[src/rtl/mul_operand_loader_if.sv]
// Operand loader bus: serial framing inputs, operand handshake, status.
// master = the loader itself, slave = the environment around it.
interface mul_operand_loader_if;
  logic        frame_start;
  logic        ser_a;
  logic        ser_b;
  logic        clr_err;
  logic [15:0] op_a;
  logic [15:0] op_b;
  logic        op_valid;
  logic        op_ready;
  logic        busy;
  logic [7:0]  frame_cnt;
  logic        err_ovr;
  logic        err_par;

  modport master (
    input  frame_start, ser_a, ser_b, clr_err, op_ready,
    output op_a, op_b, op_valid, busy, frame_cnt, err_ovr, err_par
  );

  modport slave (
    output frame_start, ser_a, ser_b, clr_err, op_ready,
    input  op_a, op_b, op_valid, busy, frame_cnt, err_ovr, err_par
  );
endinterface

[src/rtl/mul_operand_loader.sv]
// Serial operand front end: deserializes two MSB-first 16-bit streams framed
// by frame_start, commits both operands together and offers them over
// valid/ready. Optional macro PARITY_CHECK_EN adds a 17th even-parity bit per
// line; failing frames are dropped and flagged on err_par.
module mul_operand_loader (
  input  logic                      clk,
  input  logic                      rst_n,
  mul_operand_loader_if.master      bus
);

`ifdef PARITY_CHECK_EN
  typedef enum logic [1:0] {IDLE, SHIFT, PAR, HOLD} state_t;
`else
  typedef enum logic [1:0] {IDLE, SHIFT, HOLD} state_t;
`endif

  state_t      r_state, w_state;
  logic [3:0]  r_bit_cnt, w_bit_cnt;
  logic [15:0] r_sr_a, w_sr_a, r_sr_b, w_sr_b;
  logic [15:0] r_op_a, w_op_a, r_op_b, w_op_b;
  logic [7:0]  r_frame_cnt, w_frame_cnt;
  logic        r_op_valid, r_busy;
  logic        r_err_ovr, w_err_ovr, w_set_ovr;
  logic [15:0] w_sh_a, w_sh_b;
  logic        w_busy_nxt;

  assign w_sh_a = {r_sr_a[14:0], bus.ser_a};
  assign w_sh_b = {r_sr_b[14:0], bus.ser_b};

`ifdef PARITY_CHECK_EN
  logic r_err_par, w_err_par, w_set_par;
  // Even parity over 16 data bits plus the parity bit on the line.
  logic w_par_ok;
  assign w_par_ok = ~(^{r_sr_a, bus.ser_a}) & ~(^{r_sr_b, bus.ser_b});
  assign w_busy_nxt = (w_state == SHIFT) || (w_state == PAR);
`else
  assign w_busy_nxt = (w_state == SHIFT);
`endif

  // Next-state and datapath decode; set beats clear on the sticky flags.
  always_comb begin
    w_state     = r_state;
    w_bit_cnt   = r_bit_cnt;
    w_sr_a      = r_sr_a;
    w_sr_b      = r_sr_b;
    w_op_a      = r_op_a;
    w_op_b      = r_op_b;
    w_frame_cnt = r_frame_cnt;
    w_set_ovr   = 1'b0;
`ifdef PARITY_CHECK_EN
    w_set_par   = 1'b0;
`endif
    case (r_state)
      IDLE: begin
        if (bus.frame_start) begin
          w_state   = SHIFT;
          w_bit_cnt = 4'd0;
        end
      end
      SHIFT: begin
        if (bus.frame_start) begin
          // restart: partial data is simply overwritten by the new frame
          w_bit_cnt = 4'd0;
        end else begin
          w_sr_a    = w_sh_a;
          w_sr_b    = w_sh_b;
          w_bit_cnt = r_bit_cnt + 4'd1;
          if (r_bit_cnt == 4'd15) begin
`ifdef PARITY_CHECK_EN
            w_state = PAR;
`else
            w_op_a      = w_sh_a;
            w_op_b      = w_sh_b;
            w_frame_cnt = r_frame_cnt + 8'd1;
            w_state     = HOLD;
`endif
          end
        end
      end
`ifdef PARITY_CHECK_EN
      PAR: begin
        if (bus.frame_start) begin
          w_state   = SHIFT;
          w_bit_cnt = 4'd0;
        end else if (w_par_ok) begin
          w_op_a      = r_sr_a;
          w_op_b      = r_sr_b;
          w_frame_cnt = r_frame_cnt + 8'd1;
          w_state     = HOLD;
        end else begin
          w_set_par = 1'b1;
          w_state   = IDLE;
        end
      end
`endif
      HOLD: begin
        if (bus.op_ready) begin
          if (bus.frame_start) begin
            w_state   = SHIFT;
            w_bit_cnt = 4'd0;
          end else begin
            w_state = IDLE;
          end
        end else if (bus.frame_start) begin
          w_set_ovr = 1'b1;
        end
      end
      default: w_state = IDLE;
    endcase

    w_err_ovr = w_set_ovr ? 1'b1 : (bus.clr_err ? 1'b0 : r_err_ovr);
`ifdef PARITY_CHECK_EN
    w_err_par = w_set_par ? 1'b1 : (bus.clr_err ? 1'b0 : r_err_par);
`endif
  end

  // State and output registers; op_valid/busy registered from next state.
  always_ff @(posedge clk) begin
    if (!rst_n) begin
      r_state     <= IDLE;
      r_bit_cnt   <= 4'd0;
      r_sr_a      <= 16'd0;
      r_sr_b      <= 16'd0;
      r_op_a      <= 16'd0;
      r_op_b      <= 16'd0;
      r_frame_cnt <= 8'd0;
      r_op_valid  <= 1'b0;
      r_busy      <= 1'b0;
      r_err_ovr   <= 1'b0;
    end else begin
      r_state     <= w_state;
      r_bit_cnt   <= w_bit_cnt;
      r_sr_a      <= w_sr_a;
      r_sr_b      <= w_sr_b;
      r_op_a      <= w_op_a;
      r_op_b      <= w_op_b;
      r_frame_cnt <= w_frame_cnt;
      r_op_valid  <= (w_state == HOLD);
      r_busy      <= w_busy_nxt;
      r_err_ovr   <= w_err_ovr;
    end
  end

`ifdef PARITY_CHECK_EN
  // Sticky parity error flag.
  always_ff @(posedge clk) begin
    if (!rst_n) r_err_par <= 1'b0;
    else        r_err_par <= w_err_par;
  end
  assign bus.err_par = r_err_par;
`else
  assign bus.err_par = 1'b0;
`endif

  assign bus.op_a      = r_op_a;
  assign bus.op_b      = r_op_b;
  assign bus.op_valid  = r_op_valid;
  assign bus.busy      = r_busy;
  assign bus.frame_cnt = r_frame_cnt;
  assign bus.err_ovr   = r_err_ovr;

endmodule

[src/flat_wrapper.sv]
// flat-port wrapper written by rule: the top's interface ports become plain ports
module mul_operand_loader_flat 
  (clk, rst_n, bus_frame_start, bus_ser_a, bus_ser_b, bus_clr_err, bus_op_ready, bus_op_a, bus_op_b, bus_op_valid, bus_busy, bus_frame_cnt, bus_err_ovr, bus_err_par);
  mul_operand_loader_if bus_i ();
  input  logic clk;
  input  logic rst_n;
  input wire logic [$bits(bus_i.frame_start)-1:0] bus_frame_start;
  input wire logic [$bits(bus_i.ser_a)-1:0] bus_ser_a;
  input wire logic [$bits(bus_i.ser_b)-1:0] bus_ser_b;
  input wire logic [$bits(bus_i.clr_err)-1:0] bus_clr_err;
  input wire logic [$bits(bus_i.op_ready)-1:0] bus_op_ready;
  output wire logic [$bits(bus_i.op_a)-1:0] bus_op_a;
  output wire logic [$bits(bus_i.op_b)-1:0] bus_op_b;
  output wire logic [$bits(bus_i.op_valid)-1:0] bus_op_valid;
  output wire logic [$bits(bus_i.busy)-1:0] bus_busy;
  output wire logic [$bits(bus_i.frame_cnt)-1:0] bus_frame_cnt;
  output wire logic [$bits(bus_i.err_ovr)-1:0] bus_err_ovr;
  output wire logic [$bits(bus_i.err_par)-1:0] bus_err_par;
  assign bus_i.frame_start = bus_frame_start;
  assign bus_i.ser_a = bus_ser_a;
  assign bus_i.ser_b = bus_ser_b;
  assign bus_i.clr_err = bus_clr_err;
  assign bus_i.op_ready = bus_op_ready;
  assign bus_op_a = bus_i.op_a;
  assign bus_op_b = bus_i.op_b;
  assign bus_op_valid = bus_i.op_valid;
  assign bus_busy = bus_i.busy;
  assign bus_frame_cnt = bus_i.frame_cnt;
  assign bus_err_ovr = bus_i.err_ovr;
  assign bus_err_par = bus_i.err_par;
  mul_operand_loader u_core (.clk(clk), .rst_n(rst_n), .bus(bus_i));
endmodule
[config.mk]
export PLATFORM = asap7
export DESIGN_NAME = mul_operand_loader_flat
export DESIGN_NICKNAME = d
export VERILOG_FILES = /design/src/rtl/mul_operand_loader_if.sv /design/src/rtl/mul_operand_loader.sv /design/src/flat_wrapper.sv
export SDC_FILE = /design/constraint.sdc
export NUM_CORES = 1
export LEC_CHECK = 0
export BUFFER_PORTS_ARGS = -buffer_cell BUFx2_ASAP7_75t_R
export CAP_MARGIN = 10
export CORE_MARGIN = 1
export CORE_UTILIZATION = 57
export CORNER = BC
export CTS_CLUSTER_DIAMETER = 25
export DETAILED_ROUTE_END_ITERATION = 12
export HOLD_SLACK_MARGIN = 3.0
export PLACE_DENSITY = 0.81
export SYNTH_ARGS = -nofsm -noshare
export SYNTH_HDL_FRONTEND = slang
export SYNTH_SLANG_ARGS = --single-unit
export TNS_END_PERCENT = 20
[constraint.sdc]
# times in ps, capacitances in fF
create_clock -name clk -period 210 [get_ports clk]
set_input_delay 31.5 -clock clk [delete_from_list [all_inputs] [get_ports clk]]
set_output_delay 31.5 -clock clk [all_outputs]
set_load 3 [all_outputs]
==> results.py, run 1 <==
metrics = {
    "setup_path": {
        "crit_required_ps": 248,
        "crit_start": "u_core.r_bit_cnt[1]$_SDFFE_PN0P_",
        "worst_setup_path_end_kind": "flip-flop",
        "cp_max_fo": 40,
        "max_stage_delay_ps": 47,
        "crit_family": "simple AND/OR/NAND/NOR gates",
        "worst-path-buf-inv": 1,
        "rr_worst_depth": 5,
        "crit_type": "reg -> reg",
        "r2r_end": "u_core.bus.op_a[12]$_SDFFE_PN0P_",
        "crit_path_top_delay_cell": "DFFHQNx1",
        "start_kind": "flip-flop",
        "reg2reg_from": "u_core.r_bit_cnt[1]$_SDFFE_PN0P_",
        "crit_chain": "OR4x1, OR3x2, BUFx6f, NAND2x1, OA211x2",
        "rrSetupSlack_ps": 6,
        "arrival_ps": 241,
    },
    "sta": {
        "rsz0062_at_grt": "false",
        "min_period_ps": 204,
        "worst_pin_slew_ps": 88.3,
        "tns_ps": 0,
        "max_freq_ghz": 4.91,
        "max_slew_margin_pct": 72.4,
        "setup_viol": 0,
        "hold_viol": 0,
        "fin_crit_sh_pct": 97.0,
        "skew_ps": 3.59,
        "drv_slew": 0,
    },
    "clock_network": {
        "post_cts_resized": 0,
        "ctsLongestPathBuffers": 2,
        "postCtsSetupBuffers": 0,
        "worstSkewPairLatency_ps": 46,
        "hold_buffers": 0,
        "cts_tree": "done",
        "cts_sinks": 77,
        "clk_pin_slew_ps": 26,
        "cts-root-buf": "BUFx2",
        "cts-buffers-inserted": 9,
        "h-tree-depth": 3,
    },
    "route": {
        "vias_per_cell": 6.44,
        "first_pass_iters": 4,
        "via_count": 3034,
        "wl_m2_um": 277,
        "wl_m4_um": 70,
        "drc_errors": 0,
        "routed-wl-m3_um": 327,
        "dr.first_iter.drc_count": 165,
        "drt_wl_total_um": 695,
        "antenna_left": 0,
        "wl_per_cell_um": 1.48,
    },
    "synth": {
        "synth_fp_nets": 364,
        "synth.largest_area_cell": "DFFHQNx1",
        "syn_area_um2": 46.1,
        "synth_seq_area_share_pct": 48.7,
        "synth_top_area_share_pct": 48.7,
        "synthXorXnorAreaFrac_pct": 0.380,
        "synth-simple-area-share_pct": 16.5,
        "synthAdderAreaFrac_pct": 0,
        "synth-compound-area-share_pct": 21.3,
        "ys_top_cells_by_area": "DFFHQNx1 (49%), OA211x2 (17%), INVx1 (7.6%), OR3x1 (6.3%), NAND2x1 (6.1%)",
        "synth_comb_area_leader": "compound AO/OA/AOI/OAI gates",
        "syn_avg_cell_area_um2": 0.129,
        "yosysUniqueCellTypes": 23,
        "ys_warn_count": 1,
        "ys_seq_elements": 77,
        "syn_inst": 357,
    },
    "finish": {
        "final_cell_mix": "INVx1 (80), DFFHQNx1 (77), OA211x2 (66), BUFx2 (59)",
        "stdcell_area_um2": 52.0,
        "fillers": 436,
        "diodes": 0,
        "area_delta_synth_final_pct": 12.7,
        "nNetsFinal": 407,
        "layout_commonest_cell": "INVx1",
        "fin_util_pct": 65.1,
        "drive_gt1_share_pct": 37.8,
    },
    "run_status": {
        "status": "complete, no violations",
    },
    "worst_hold_path": {
        "hold_depth": 2,
        "min-delay-start": "bus_frame_start",
        "hold_end": "u_core.r_state[0]$_SDFF_PN0_",
        "hold_path.class": "in -> reg",
    },
    "die": {
        "die_y_um": 11.0,
        "die_area_um2": 121,
        "die_w_um": 11.0,
        "start_util_pct": 57.7,
        "coreArea_um2": 79.9,
        "io_pins": 51,
        "row_count": 33,
    },
    "grt": {
        "grt_overflow": 0,
        "grt_pass1_vias": 2759,
        "gr-usage-all-layers_pct": 7.21,
        "grt_max_degree": 41,
        "grt_first_pass_wirelength_um": 1170,
    },
    "power_and_ir_drop": {
        "power.leakage_nw": 34.1,
        "power_per_cell_area_nw_per_um2": 19900,
        "vdd_drop_max_mv": 4.86,
        "power_mw": 1.03,
    },
    "placed_design": {
        "place_area_um2": 50.1,
        "dp_hpwl_um": 485,
        "place_congestion": 0.543,
        "port-buffer-count": 49,
    },
    "flow_run": {
        "cap_violations": 0,
    },
}
[cells by family after synthesis]
kind of cell | count (synthesis)
flops | 77
compound gates | 86
other cells | 1
buf+inv | 106
simple gates | 86
xor+xnor | 1
[state kept, by name, summed over array words and instances (netlist names)]
register and count:
u_core.bus.op_valid 1, u_core.r_bit_cnt 4, u_core.r_sr_b 15, u_core.r_state 1, u_core.bus.frame_cnt 8, u_core.bus.err_ovr 1
u_core.bus.op_a 16, u_core.bus.op_b 16, u_core.r_sr_a 15
[per-stage QoR]
| step | cells | worst slack, ps | hold WS, ps |
|---|---|---|---|
| 2_1_floorplan | 357 | 34.7 | 39.5 |
| 3_3_place_gp | 455 | 16.7 | 40.9 |
| 3_5_place_dp | 455 | 15.1 | 41.8 |
| 4_1_cts | 471 | 13.1 | 8.48 |
| 5_1_grt | 471 | 5.09 | 7.08 |
| 6_report | 471 | 6.37 | 9.92 |
[where the power goes]
part | leakage, nW | total [mW] | switching, mW | internal (mW)
clock | 1.48 | 0.392 | 0.187 | 0.205
combinational | 20.0 | 0.0687 | 0.0365 | 0.0322
sequential | 12.6 | 0.572 | 0.00467 | 0.568
total | 34.1 | 1.03 | 0.228 | 0.805
[cells in the mapped netlist (all sizes together)]
master	instances
AO21	6
OA21	3
AO32	1
AO22	1
INV	80
OA211	66
AND3	7
OR4	3
AOI21	1
TIELO	1
AND2	5
NOR2	1
OR3	33
OAI21	8
OR5	1
XNOR2	1
BUF	26
OR2	4
DFFHQN	77
NAND2	32
[routing by layer]
layer | global-route usage, % | share of wire [%] | vias up
M7 | 0 | 0 | -
M4 | 3.21 | 10 | 27
M6 | 0 | 0 | 0
M1 | - | - | 1255
M5 | 2.51 | 2.9 | 0
M2 | 15.9 | 40 | 1584
M3 | 13.7 | 47 | 168
[worst max-delay path by stage]
stage                                             to  cells past startpoint
finish              u_core.bus.op_a[12]$_SDFFE_PN0P_                      5
global route         u_core.bus.op_b[2]$_SDFFE_PN0P_                      5
CTS                                     bus_op_valid                      3
detailed placement   u_core.bus.op_b[7]$_SDFFE_PN0P_                      5
global placement     u_core.bus.op_a[8]$_SDFFE_PN0P_                      5
floorplan           u_core.bus.op_a[10]$_SDFFE_PN0P_                      6
[cell type report]
| class | instances | area (um2) | area share, % |
|---|---|---|---|
| Tap cell | 66 | 1.92 | 3.70 |
| Sequential cell | 77 | 22.5 | 43.2 |
| Clock buffer | 15 | 1.78 | 3.42 |
| Timing Repair Buffer | 58 | 4.59 | 8.84 |
| Inverter | 80 | 3.50 | 6.73 |
| Multi-Input combinational cell | 173 | 17.6 | 33.9 |
| Tie cell | 1 | 0.0437 | 0.0842 |
| Clock inverter | 1 | 0.0729 | 0.140 |
No activity file was read; power rests on OpenSTA's default activity.
==> run 2, diff against run 1 <==
--- a/config.mk
+++ b/config.mk
@@ -8,12 +8,12 @@
 export BUFFER_PORTS_ARGS = -buffer_cell BUFx2_ASAP7_75t_R
 export CAP_MARGIN = 10
 export CORE_MARGIN = 1
-export CORE_UTILIZATION = 57
+export CORE_UTILIZATION = 60
 export CORNER = BC
 export CTS_CLUSTER_DIAMETER = 25
 export DETAILED_ROUTE_END_ITERATION = 12
-export HOLD_SLACK_MARGIN = 3.0
-export PLACE_DENSITY = 0.81
+export HOLD_SLACK_MARGIN = 10.0
+export PLACE_DENSITY = 0.84
 export SYNTH_ARGS = -nofsm -noshare
 export SYNTH_HDL_FRONTEND = slang
 export SYNTH_SLANG_ARGS = --single-unit
==> constraint.sdc (replaced) <==
# times in ps, capacitances in fF
create_clock -name clk -period 240 [get_ports clk]
set_input_delay 0 -clock clk [delete_from_list [all_inputs] [get_ports clk]]
set_output_delay 0 -clock clk [all_outputs]
set_load 3 [all_outputs]
==> run 2 against run 1 <==
- first-iteration DRC count is 8.5% lower
- non-clock buffer count is 13 higher
- sequential cell count stayed put
- largest cell class unchanged
==> results.py, run 2 (synthesis results as in run 1) <==
metrics = {
    "clock_network": {
        "cts_tree": "done",
        "clk_pin_slew_ps": 29,
        "h-tree-depth": 3,
        "hold_buffers": 16,
        "postCtsSetupBuffers": 0,
        "ctsLongestPathBuffers": 2,
        "cts-root-buf": "BUFx2",
        "cts-buffers-inserted": 9,
        "post_cts_resized": 0,
        "cts_sinks": 77,
        "worstSkewPairLatency_ps": 47,
    },
    "route": {
        "antenna_left": 0,
        "drc_errors": 0,
        "vias_per_cell": 6.40,
        "via_count": 3084,
        "dr.first_iter.drc_count": 151,
        "drt_wl_total_um": 730,
        "wl_per_cell_um": 1.51,
        "first_pass_iters": 4,
    },
    "die": {
        "die_area_um2": 116,
        "io_pins": 51,
        "start_util_pct": 61.4,
        "die_y_um": 10.8,
        "die_w_um": 10.8,
        "row_count": 32,
        "coreArea_um2": 75.1,
    },
    "setup_path": {
        "r2r_end": "u_core.bus.op_a[14]$_SDFFE_PN0P_",
        "crit_start": "u_core.r_bit_cnt[1]$_SDFFE_PN0P_",
        "start_kind": "flip-flop",
        "cp_max_fo": 28,
        "rr_worst_depth": 5,
        "crit_path_end": "u_core.bus.op_a[14]$_SDFFE_PN0P_",
        "worst_setup_path_end_kind": "flip-flop",
        "crit_required_ps": 278,
        "arrival_ps": 251,
        "reg2reg_from": "u_core.r_bit_cnt[1]$_SDFFE_PN0P_",
        "rrSetupSlack_ps": 27,
        "crit_type": "reg -> reg",
    },
    "sta": {
        "min_period_ps": 213,
        "setup_viol": 0,
        "hold_viol": 0,
        "max_slew_margin_pct": 46.7,
        "hold-worst-slack_ps": 12.4,
        "skew_ps": 3.69,
        "tns_ps": 0,
        "max_freq_ghz": 4.69,
        "fin_crit_sh_pct": 88.8,
        "worst_pin_slew_ps": 171,
        "drv_slew": 0,
        "rsz0062_at_grt": "false",
    },
    "grt": {
        "gr-usage-all-layers_pct": 8.28,
        "grt_overflow": 0,
        "grt_first_pass_wirelength_um": 1240,
        "grt_pass1_vias": 2847,
        "grt_max_degree": 78,
    },
    "run_status": {
        "status": "complete, no violations",
    },
    "flow_run": {
        "cap_violations": 0,
    },
    "power_and_ir_drop": {
        "power_per_cell_area_nw_per_um2": 17600,
        "vdd_drop_max_mv": 5.37,
        "power.leakage_nw": 34.6,
    },
    "placed_design": {
        "dp_hpwl_um": 473,
        "place_congestion": 0.526,
        "port-buffer-count": 49,
        "place_area_um2": 49.6,
    },
    "finish": {
        "drive_gt1_share_pct": 39.7,
        "stdcell_area_um2": 52.8,
        "fillers": 411,
        "layout_commonest_cell": "INVx1",
        "area_delta_synth_final_pct": 14.5,
        "diodes": 0,
        "nNetsFinal": 420,
        "final_cell_mix": "INVx1 (80), DFFHQNx1 (77), BUFx2 (76), OA211x2 (66)",
    },
    "worst_hold_path": {
        "hold_path.class": "in -> reg",
        "hold_depth": 6,
    },
}
## run 2: cell types whose count changed in the layout (fill, tap and decap cells not counted), sizes merged
cell,change
BUF,+11
INV,+2
## run 2: worst min-delay path by stage
| stage | start | endpoint | slack [ps] |
|---|---|---|---|
| 2_1_floorplan | bus_frame_start | u_core.r_state[0]$_SDFF_PN0_ | 11 |
| 3_3_place_gp | bus_frame_start | u_core.r_state[0]$_SDFF_PN0_ | 28 |
| 3_5_place_dp | bus_frame_start | u_core.r_state[0]$_SDFF_PN0_ | 28 |
| 4_1_cts | bus_op_ready | u_core.r_bit_cnt[2]$_SDFFE_PN0P_ | 10 |
| 5_1_grt | bus_ser_b | u_core.r_sr_b[0]$_SDFFE_PN0P_ | 11 |
| 6_report | bus_op_ready | u_core.r_bit_cnt[2]$_SDFFE_PN0P_ | 12 |
## run 2: worst max-delay path, stage by stage (launching register included)
cell,delay (ps)
DFFHQNx1,48
OR4x1,34
OR3x2,50
BUFx6f,31
NAND2x1,12
OA211x2,20
## run 2: final cells by class
type / instances / area [um2] / area share, %
multi-input cells: 173 / 17.6 / 33.4
repair buffers: 71 / 5.37 / 10.2
clock buffers: 13 / 1.72 / 3.26
clock inverters: 3 / 0.248 / 0.469
inverters: 80 / 3.50 / 6.63
tie cells: 1 / 0.0437 / 0.0828
well taps: 64 / 1.87 / 3.53
flip-flops and latches: 77 / 22.5 / 42.5
## run 2: routing by layer
layer	global-route usage (%)	vias to the layer above	wire length (um)
M3	15.1	143	334
M6	0	0	0
M4	3.44	32	66
M5	3.58	0	28
M1	-	1280	-
M7	0	-	0
M2	18.8	1629	301
## run 2: report_power, final
group	switching (mW)	leakage (nW)	internal, mW
Clock	0.178	1.61	0.184
Sequential	0.00423	12.6	0.497
Combinational	0.0328	20.3	0.0311
## run 2: stage by stage
step                cells  utilization, %  worst slack (ps)  power (mW)
detailed placement    449            66.0              32.2       0.578
global route          482            70.3              20.5       0.947
global placement      449            66.0              34.7       0.577
floorplan             357               -              64.7       0.573
finish                482            70.3              27.0       0.927
CTS                   481            70.2              31.5       0.927
==> run 3, diff against run 2 <==
==> constraint.sdc (replaced) <==
# times in ps, capacitances in fF
create_clock -name clk -period 280 [get_ports clk]
set_input_delay 0 -clock clk [delete_from_list [all_inputs] [get_ports clk]]
set_output_delay 0 -clock clk [all_outputs]
set_load 3 [all_outputs]
==> run 3 against run 2 <==
- clock skew rose by 0.52 ps
- design area rose by 1.2%
- critical path depth did not move
- power fell by 4.5%
- setup slack improved by 25 ps
- maximum frequency fell by 6.7%
- final cell count did not move
- clock power rose by 11%
- sequential power fell by 14%
==> results.py, run 3 (synthesis results as in run 1) <==
metrics = {
    "route": {
        "first_pass_iters": 4,
        "antenna_left": 0,
        "via_count": 3080,
        "drt_wl_total_um": 729,
        "dr.first_iter.drc_count": 126,
        "wl_per_cell_um": 1.51,
        "vias_per_cell": 6.39,
        "drc_errors": 0,
    },
    "sta": {
        "skew_ps": 4.21,
        "tns_ps": 0,
        "rsz0062_at_grt": "false",
        "worst_pin_slew_ps": 162,
        "max_freq_ghz": 4.38,
        "setup_viol": 0,
        "fin_crit_sh_pct": 81.5,
        "min_period_ps": 228,
        "max_slew_margin_pct": 49.3,
        "fin_ws_ps": 51.7,
        "drv_slew": 0,
        "hold_viol": 0,
    },
    "clock_network": {
        "cts_tree": "done",
        "h-tree-depth": 3,
        "clk_pin_slew_ps": 31,
        "cts-root-buf": "BUFx2",
        "postCtsSetupBuffers": 0,
        "cts_sinks": 77,
        "cts-buffers-inserted": 9,
        "post_cts_resized": 0,
        "hold_buffers": 16,
        "ctsLongestPathBuffers": 2,
        "worstSkewPairLatency_ps": 48,
    },
    "placed_design": {
        "dpl_worst_slack_ps": 62.5,
        "place_congestion": 0.527,
        "dp_hpwl_um": 469,
        "port-buffer-count": 49,
        "place_area_um2": 49.5,
        "placed_cells": 449,
    },
    "grt": {
        "gr-usage-all-layers_pct": 8.04,
        "grt_overflow": 0,
        "grt_max_degree": 78,
        "grt_first_pass_wirelength_um": 1200,
        "grt_pass1_vias": 2812,
    },
    "die": {
        "die_area_um2": 116,
        "row_count": 32,
        "start_util_pct": 61.4,
        "die_w_um": 10.8,
        "io_pins": 51,
        "coreArea_um2": 75.1,
        "die_y_um": 10.8,
    },
    "finish": {
        "final_cells": 482,
        "drive_gt1_share_pct": 39.7,
        "final_cell_mix": "INVx1 (80), DFFHQNx1 (77), BUFx2 (75), OA211x2 (66)",
        "nNetsFinal": 420,
        "multi_input_area_um2": 17.6,
        "diodes": 0,
        "stdcell_area_um2": 53.5,
        "fillers": 357,
        "regArea_um2": 22.5,
        "area_delta_synth_final_pct": 15.9,
        "layout_commonest_cell": "INVx1",
    },
    "setup_path": {
        "start_kind": "flip-flop",
        "worst_setup_path_end_kind": "flip-flop",
        "crit_path_top_delay_cell": "DFFHQNx1",
        "crit_required_ps": 317,
        "max_stage_delay_ps": 51,
        "cp_max_fo": 30,
        "arrival_ps": 265,
        "crit_chain": "OR2x2, OR3x2, BUFx6f, OR3x1, AOI21x1",
        "crit_type": "reg -> reg",
    },
    "power_and_ir_drop": {
        "power_per_cell_area_nw_per_um2": 16600,
        "vdd_drop_max_mv": 4.96,
        "power.leakage_nw": 35.2,
    },
    "flow_run": {
        "cap_violations": 0,
    },
    "worst_hold_path": {
        "hold_path.class": "in -> reg",
    },
    "run_status": {
        "status": "complete, no violations",
    },
}
## run 3: changes by cell type in the layout (fill, tap and decap cells not counted)
cell    before  now
INVx6        0    1
BUFx4f       1    0
BUFx6f       2    1
BUFx24       2    4
BUFx3        3    4
INVx5        1    0
BUFx2       76   75
## run 3: path summary, 6_finish.rpt
check | cells past startpoint | from | slack [ps] | to
setup reg to reg | 5 | u_core.r_state[0]$_SDFF_PN0_ | 52 | u_core.bus.frame_cnt[5]$_SDFFE_PN0P_
setup / recovery | 5 | u_core.r_state[0]$_SDFF_PN0_ | 52 | u_core.bus.frame_cnt[5]$_SDFFE_PN0P_
hold / removal | 6 | bus_op_ready | 12 | u_core.r_bit_cnt[2]$_SDFFE_PN0P_
hold reg to reg | 1 | u_core.bus.frame_cnt[5]$_SDFFE_PN0P_ | 44 | u_core.bus.frame_cnt[5]$_SDFFE_PN0P_
## run 3: layer usage
metal / global-route usage, % / vias up / routed length (um)
M1: - / 1281 / -
M2: 16.9 / 1595 / 285
M3: 16.1 / 172 / 343
M4: 3.23 / 32 / 72
M5: 3.09 / 0 / 27
M6: 0 / 0 / 0
M7: 0 / - / 0
## run 3: cell type report
| class | instances | share of cell area, % |
|---|---|---|
| clock buffers | 13 | 4.50 |
| repair buffers | 71 | 9.93 |
| inverters | 80 | 6.55 |
| multi-input cells | 173 | 33.0 |
| well taps | 64 | 3.49 |
| tie cells | 1 | 0.0818 |
| clock inverters | 3 | 0.491 |
| flip-flops and latches | 77 | 42.0 |
## run 3: where the power goes
group | internal [mW] | switching, mW
Combinational | 0.0264 | 0.0282
Sequential | 0.426 | 0.00360
Clock | 0.241 | 0.160
## run 3: stage by stage
stage	util [%]	total power, mW	hold slack [ps]
floorplan	-	0.491	11.1
global placement	66.0	0.494	27.6
detailed placement	66.0	0.495	27.9
CTS	71.1	0.884	11.0
global route	71.2	0.900	10.8
finish	71.2	0.885	12.5
## run 3: critical path, delay by kind of cell (launching register included)
family / cells / cell delay [ps]
AO/OA/AOI/OAI: 1 / 10
buffers and inverters: 1 / 21
flip-flops: 1 / 51
AND/OR/NAND/NOR: 3 / 119
